### src/rtl/matmul_pkg.sv
// Shared types and constants for the UART matrix multiplier.
// State codes, operand geometry and default inter-byte timeout.
package matmul_pkg;

  localparam int DATA_W = 8;
  localparam int MAX_N  = 3;
  localparam int ADDR_W = 4;

  // 20 ms of silence at 100 MHz, several byte times at slow baud rates
  localparam int TIMEOUT_CYCLES = 2000000;

  localparam logic [2:0] IDLE      = 3'd0;
  localparam logic [2:0] LOAD_A    = 3'd1;
  localparam logic [2:0] LOAD_B    = 3'd2;
  localparam logic [2:0] START     = 3'd3;
  localparam logic [2:0] WAIT_MULT = 3'd4;

endpackage

### src/rtl/matrix_rx_loader.sv
// Frame loader: size header, then A and B row-major into operand buffers.
// Optional inter-byte timeout abort when TIMEOUT_EN is defined.
module matrix_rx_loader
  import matmul_pkg::*;
#(
  parameter int DATA_W         = matmul_pkg::DATA_W,
  parameter int MAX_N          = matmul_pkg::MAX_N,
  parameter int ADDR_W         = matmul_pkg::ADDR_W,
  parameter int TIMEOUT_CYCLES = matmul_pkg::TIMEOUT_CYCLES
) (
  input  logic              clk,
  input  logic              rst,
  input  logic [DATA_W-1:0] rx_data,
  input  logic              rx_valid,
  output logic              mem_we_a,
  output logic              mem_we_b,
  output logic [ADDR_W-1:0] mem_addr,
  output logic [DATA_W-1:0] mem_wdata,
  output logic [1:0]        mat_n,
  output logic              mult_start,
  input  logic              mult_done,
  output logic              busy,
  output logic              size_err
);

  logic [2:0]        state;
  logic [1:0]        row;
  logic [1:0]        col;
  logic [1:0]        n_m1;
  logic              last_col;
  logic              last_row;
  logic              hdr_ok;
  logic              loading;
  logic              timeout;
  logic [ADDR_W-1:0] addr_nxt;

  assign n_m1     = mat_n - 2'd1;
  assign last_col = (col == n_m1);
  assign last_row = (row == n_m1);
  assign loading  = (state == LOAD_A) || (state == LOAD_B);
  assign busy     = (state != IDLE);
  assign hdr_ok   = (rx_data != '0) &&
                    (rx_data <= DATA_W'(MAX_N));
  assign addr_nxt = ADDR_W'(row) * ADDR_W'(MAX_N)
                  + ADDR_W'(col);

`ifdef TIMEOUT_EN
  logic [31:0] idle_cnt;

  assign timeout = loading && !rx_valid &&
                   (idle_cnt == 32'(TIMEOUT_CYCLES - 1));

  always_ff @(posedge clk or negedge rst) begin
    if (!rst) begin
      idle_cnt <= '0;
    end else if (!loading || rx_valid) begin
      idle_cnt <= '0;
    end else begin
      idle_cnt <= idle_cnt + 32'd1;
    end
  end
`else
  logic [31:0] unused_timeout_cfg;

  assign unused_timeout_cfg = 32'(TIMEOUT_CYCLES);
  assign timeout            = 1'b0;
`endif

  always_ff @(posedge clk or negedge rst) begin
    if (!rst) begin
      state      <= IDLE;
      row        <= '0;
      col        <= '0;
      mat_n      <= '0;
      size_err   <= 1'b0;
      mem_we_a   <= 1'b0;
      mem_we_b   <= 1'b0;
      mem_addr   <= '0;
      mem_wdata  <= '0;
      mult_start <= 1'b0;
    end else begin
      mem_we_a   <= 1'b0;
      mem_we_b   <= 1'b0;
      mult_start <= 1'b0;
      case (state)
        IDLE: begin
          if (rx_valid) begin
            if (hdr_ok) begin
              mat_n    <= rx_data[1:0];
              size_err <= 1'b0;
              row      <= '0;
              col      <= '0;
              state    <= LOAD_A;
            end else begin
              size_err <= 1'b1;
            end
          end
        end
        LOAD_A, LOAD_B: begin
          if (timeout) begin
            size_err <= 1'b1;
            row      <= '0;
            col      <= '0;
            state    <= IDLE;
          end else if (rx_valid) begin
            mem_we_a  <= (state == LOAD_A);
            mem_we_b  <= (state == LOAD_B);
            mem_addr  <= addr_nxt;
            mem_wdata <= rx_data;
            if (last_col) begin
              col <= '0;
              if (last_row) begin
                row   <= '0;
                state <= (state == LOAD_A) ? LOAD_B : START;
              end else begin
                row <= row + 2'd1;
              end
            end else begin
              col <= col + 2'd1;
            end
          end
        end
        START: begin
          mult_start <= 1'b1;
          state      <= WAIT_MULT;
        end
        WAIT_MULT: begin
          // a byte arriving with mult_done is dropped, not parsed
          if (mult_done) begin
            state <= IDLE;
          end
        end
        default: begin
          state <= IDLE;
        end
      endcase
    end
  end

endmodule

### config.mk
export PLATFORM = asap7
export DESIGN_NAME = matrix_rx_loader
export DESIGN_NICKNAME = d
export VERILOG_FILES = /design/src/rtl/matmul_pkg.sv /design/src/rtl/matrix_rx_loader.sv
export SDC_FILE = /design/constraint.sdc
export NUM_CORES = 1
export LEC_CHECK = 0
export ABC_AREA = 0
export BUFFER_PORTS_ARGS = -buffer_cell BUFx4_ASAP7_75t_R
export CORE_MARGIN = 1
export CORE_UTILIZATION = 32
export CORNER = TC
export DETAILED_ROUTE_END_ITERATION = 10
export GPL_ROUTABILITY_DRIVEN = 0
export PLACE_DENSITY = 0.64
export SLEW_MARGIN = 0
export SYNTH_ARGS = -nofsm -noshare
export SYNTH_HDL_FRONTEND = slang
export SYNTH_SLANG_ARGS = --single-unit
### constraint.sdc
# times in ps, capacitances in fF
create_clock -name clk -period 380 [get_ports clk]
set_input_delay 57 -clock clk [delete_from_list [all_inputs] [get_ports clk]]
set_output_delay 57 -clock clk [all_outputs]
set_load 2 [all_outputs]
### Word level (Yosys, flattened, before mapping)

Cells that the tools add are included.

| operators by class | value |
|---|---|
| $add $sub $neg | 4 |
| multiply operators | 1 |
| $lt $le $gt $ge | 1 |
| equal/unequal tests | 12 |
| muxes and demuxes | 23 |
| reduce and logical (&&, ||, !) cells | 12 |

Operators by type and width:

| operator | count |
|---|---|
| $mux 3 | 6 |
| $mux 2 | 7 |
| $ne 2x2->1 const B | 6 |
| $pmux 3 s4 | 1 |
| $le 8x2->1 const B | 1 |
| $pmux 2 s2 | 2 |
| $reduce_bool 8->1 | 1 |
| $mux 1 | 7 |
| $eq 3x2->1 const B | 2 |
| $reduce_and 6->1 | 1 |
| $reduce_and 5->1 | 1 |
| $add 2x1->2 const B | 2 |
| $add 4x2->4 | 1 |
| $eq 2x2->1 | 2 |
| $mul 2x2->4 const B | 1 |
| $reduce_and 2->1 | 2 |
| $reduce_and 4->1 | 1 |
| $eq 3x1->1 const B | 1 |
| $eq 3x3->1 const B | 1 |
| $logic_not 3->1 | 1 |
| $reduce_and 3->1 | 1 |
| $reduce_bool 3->1 | 1 |
| $reduce_bool 2->1 | 1 |
| $reduce_or 2->1 | 1 |
| other kinds (2) | 2 |

| storage, ports and cells | value |
|---|---|
| flip-flop bits (word level) | 25 |
| bits of input ports | 12 |
| output and inout bits | 19 |
| logic and storage cells | 63 |

### Logic depth before layout (Yosys ltp)

| depth | value |
|---|---|
| depth in word-level cells | 6 |
| mapped depth | 8 |
| depth with buffers taken out | 5 |

### Least setup slack after synthesis

OpenSTA, ideal clock, no wires.

| path | value |
|---|---|
| path kind | flip-flop to flip-flop |
| start | reg row[1] |
| end | reg state[0] |
| data arrival time | 255.8 ps |
| path slack | 100.5 ps |
| stages on the path, launching flop included | 6 |
| path buffers | 0 |
| clock period less this slack | 279.5 ps |
| cells stage by stage | DFFASRHQNx1 -> XOR2x2 -> OR3x1 -> OA211x2 -> OR5x1 -> OAI21x1 |

| on the way | value |
|---|---|
| word-level cells in the longest chain between the ends | 3 |

RTL lines:

| item | line | RTL |
|---|---|---|
| from (decl) | matrix_rx_loader.sv:27 | `logic [1:0] row;` |
| from (signal assigned) | matrix_rx_loader.sv:116 | `row <= row + 2'd1;` |
| $eq 2x2->1 | matrix_rx_loader.sv:39 | `assign last_row = (row == n_m1);` |
| $ne 2x2->1 (no line) | n/a |  |
| $reduce_and 6->1 (no line) | n/a |  |
| to (signal assigned) | matrix_rx_loader.sv:114 | `state <= (state == LOAD_A) ? LOAD_B : START;` |
| to (decl) | matrix_rx_loader.sv:26 | `logic [2:0] state;` |

Every way passes these cells.
A chain may end at the register's enable or synchronous reset.

### Worst setup path after layout

Ends and elaborated chain as after synthesis.

==> flow_metrics.py <==
metrics = {
    "logic_synthesis": {
        "synthesis.instances": 146,
        "synth_cell_type_count": 27,
        "synth_area_leaders": "DFFASRHQNx1 (47%), AO21x1 (6.9%), AND2x2 (6.5%), INVx1 (5.8%), XOR2x2 (4.0%)",
        "yosysMostFrequentCell": "INVx1",
        "synth.top_cells.by_count": "INVx1 (27), DFFASRHQNx1 (25), AO21x1 (16), AND2x2 (15)",
        "syn_area_um2": 20.2,
        "synth-seq-cells": 25,
        "netlist.area_leader.share_pct": 46.9,
        "synthFlopType": "DFFASRHQNx1",
        "ys_seq_area_share_pct": 46.9,
        "yosysTopAreaCell": "DFFASRHQNx1",
        "ys_warn_count": 1,
        "async_flop_share_pct": 100,
        "syn_avg_cell_area_um2": 0.139,
    },
    "clock_network": {
        "clock_sinks": 25,
        "cts_tree": "built",
        "postCtsSetupRepairBufs": 0,
        "htreeDepth": 1,
        "cts-root-buf": "BUFx2",
        "clkTransAtPathRegs_ps": 42,
        "cts_buffer_depth": 2,
        "ctsHoldBuffers": 0,
        "numCtsBuffers": 3,
        "ctsResizeCount": 0,
        "clock_latency_ps": 50,
    },
    "critical_path": {
        "reg2reg_depth": 5,
        "cpPeakStageDelay_ps": 89,
        "r2r-end": "state[0]$_DFFE_PN0P_",
        "critPathCaptureType": "register",
        "critPathLaunch": "row[1]$_DFFE_PN0P_",
        "critical_path.cell_chain": "XOR2x2, OR3x1, OA211x2, OR5x1, OAI21x1",
        "worstSetupStartpointType": "register",
        "worstPathRequired_ps": 414,
        "path_class": "reg2reg",
        "r2r_start": "row[1]$_DFFE_PN0P_",
        "critPathMaxFanout": 5,
        "r2r_setup_slack_ps": 90,
        "crit_slowest_cell": "DFFASRHQNx1",
        "cp.arrival_ps": 323,
    },
    "grt": {
        "grt-ovfl-total": 0,
        "grt_pass1_vias": 1302,
        "grt_usage_pct": 4.48,
        "grt_pass1_wl_um": 570,
        "grt_max_degree": 26,
    },
    "drt": {
        "highest_layer": "M5",
        "avgRoutedWirePerCell_um": 1.35,
        "drt-m2-wl_um": 143,
        "via_per_inst": 5.37,
        "ant_nets": 0,
        "drt_iter0_drc": 31,
        "firstDrtPassIters": 3,
        "vias": 1370,
        "routed_wl_um": 344,
        "wl_m4_um": 26,
        "route.detailed.drc": 0,
        "wl_m3_um": 164,
    },
    "cells_and_area": {
        "layout-drive-gt1-share_pct": 35.5,
        "area_delta_synth_final_pct": 26.8,
        "diodes": 0,
        "fin_cells": 255,
        "nets": 211,
        "nFillCells": 321,
    },
    "hold_path": {
        "min_path_type": "in2async",
    },
    "status": {
        "status": "finished, final reports clean",
    },
    "floorplan": {
        "row_count": 29,
        "pin_count": 31,
        "die_x_um": 9.95,
        "initial_utilization_pct": 32.8,
        "chipHeight_um": 9.95,
        "core_um2": 61.7,
        "die_area_um2": 99.0,
    },
    "sta": {
        "max_freq_ghz": 3.45,
        "setup_viol": 0,
        "slew_viol_final": 0,
        "layout_setup_ws_ps": 90.3,
        "min_period_over_period_pct": 76.2,
        "rsz0062_at_grt": "no",
        "relSlewSlack_pct": 74.5,
        "finalHoldViolCount": 0,
        "final.setup.tns_ps": 0,
        "min_period_ps": 290,
        "skew_ps": 5.43,
        "worstMarginPinSlew_ps": 81.6,
    },
    "power": {
        "leakagePower_nw": 17.6,
        "peakVddDrop_v": 0.00318,
        "p_per_area_mw_per_mm2": 17800,
    },
    "placement": {
        "io_buffers": 30,
        "dp_cells": 251,
        "dp_hpwl_um": 278,
        "pre_cts_ws_ps": 89.3,
    },
    "flow_run": {
        "cap_violations": 0,
    },
}
==> routing by layer <==
metal | global-route usage (%) | vias up
M5 | 1.25 | 0
M7 | 0 | -
M4 | 1.61 | 19
M1 | - | 540
M6 | 0 | 0
M3 | 8.86 | 68
M2 | 10.1 | 743
==> cell families (layout without fill, tap and decap cells) <==
kind of cell | after synthesis | after routing | synth area share [%]
compound gates | 30 | 30 | 15.5
xor+xnor | 6 | 6 | 4.76
fa+ha+maj | 1 | 1 | 1.01
other cells | 1 | 25 | 0.216
flops | 25 | 25 | 46.9
buf+inv | 35 | 62 | 9.59
simple gates | 48 | 48 | 22.1
==> critical path, delay by kind of cell (launching register included) <==
kind | cells | cell delay, ps
flip-flops | 1 | 89
AND/OR/NAND/NOR | 2 | 89
AO/OA/AOI/OAI | 2 | 54
XOR/XNOR | 1 | 42
==> through the flow <==
| stage | power [mW] | cell area (um2) | utilization, % | hold WS (ps) |
|---|---|---|---|---|
| 5_1_grt | 0.476 | 25.6 | 41.5 | 8.02 |
| 3_5_place_dp | 0.428 | 25.4 | 41.1 | 70.0 |
| 2_1_floorplan | 0.383 | 21.3 | - | 35.8 |
| 6_report | 0.456 | 25.6 | 41.5 | 9.56 |
| 3_3_place_gp | 0.426 | 25.4 | 41.1 | 69.7 |
| 4_1_cts | 0.461 | 25.6 | 41.5 | 8.98 |
==> worst max path at each step <==
stage	to	slack [ps]	depth (start not counted)
after floorplan	state[0]$_DFFE_PN0P_	101	5
after global placement	state[0]$_DFFE_PN0P_	91	5
after detailed placement	state[0]$_DFFE_PN0P_	89	5
after CTS	state[0]$_DFFE_PN0P_	89	5
after global routing	state[0]$_DFFE_PN0P_	82	5
final	state[0]$_DFFE_PN0P_	90	5
==> power breakdown <==
| part | internal [mW] | leakage, nW | switching, mW |
|---|---|---|---|
| logic | 0.156 | 13.1 | 0.126 |
| clock network | 0.0108 | 0.273 | 0.0227 |
| registers | 0.116 | 4.23 | 0.0235 |
==> layout by cell type, fill, tap and decap left out, types with 5 or more instances in the layout <==
master       instances
BUFx4               30
INVx1               27
DFFASRHQNx1         25
TIEHIx1             25
AO21x1              16
AND2x2              15
NOR2x1               6
NAND2x1              6
AND3x1               5
XOR2x2               5
==> final cells by class <==
cell class	instances	area, um2	share of cell area [%]
flip-flops and latches	25	9.48	37.0
multi-input cells	85	8.76	34.2
repair buffers	31	3.15	12.3
well taps	58	1.69	6.59
inverters	27	1.18	4.60
tie cells	25	1.09	4.26
clock buffers	4	0.292	1.14
==> registers in the layout, indices dropped and copies added (netlist names) <==
signal,cells
col,2
mat_n,2
mem_addr,4
mem_wdata,8
mem_we_a,1
mem_we_b,1
mult_start,1
row,2
size_err,1
state,3
No activity file was read; power rests on OpenSTA's default activity.
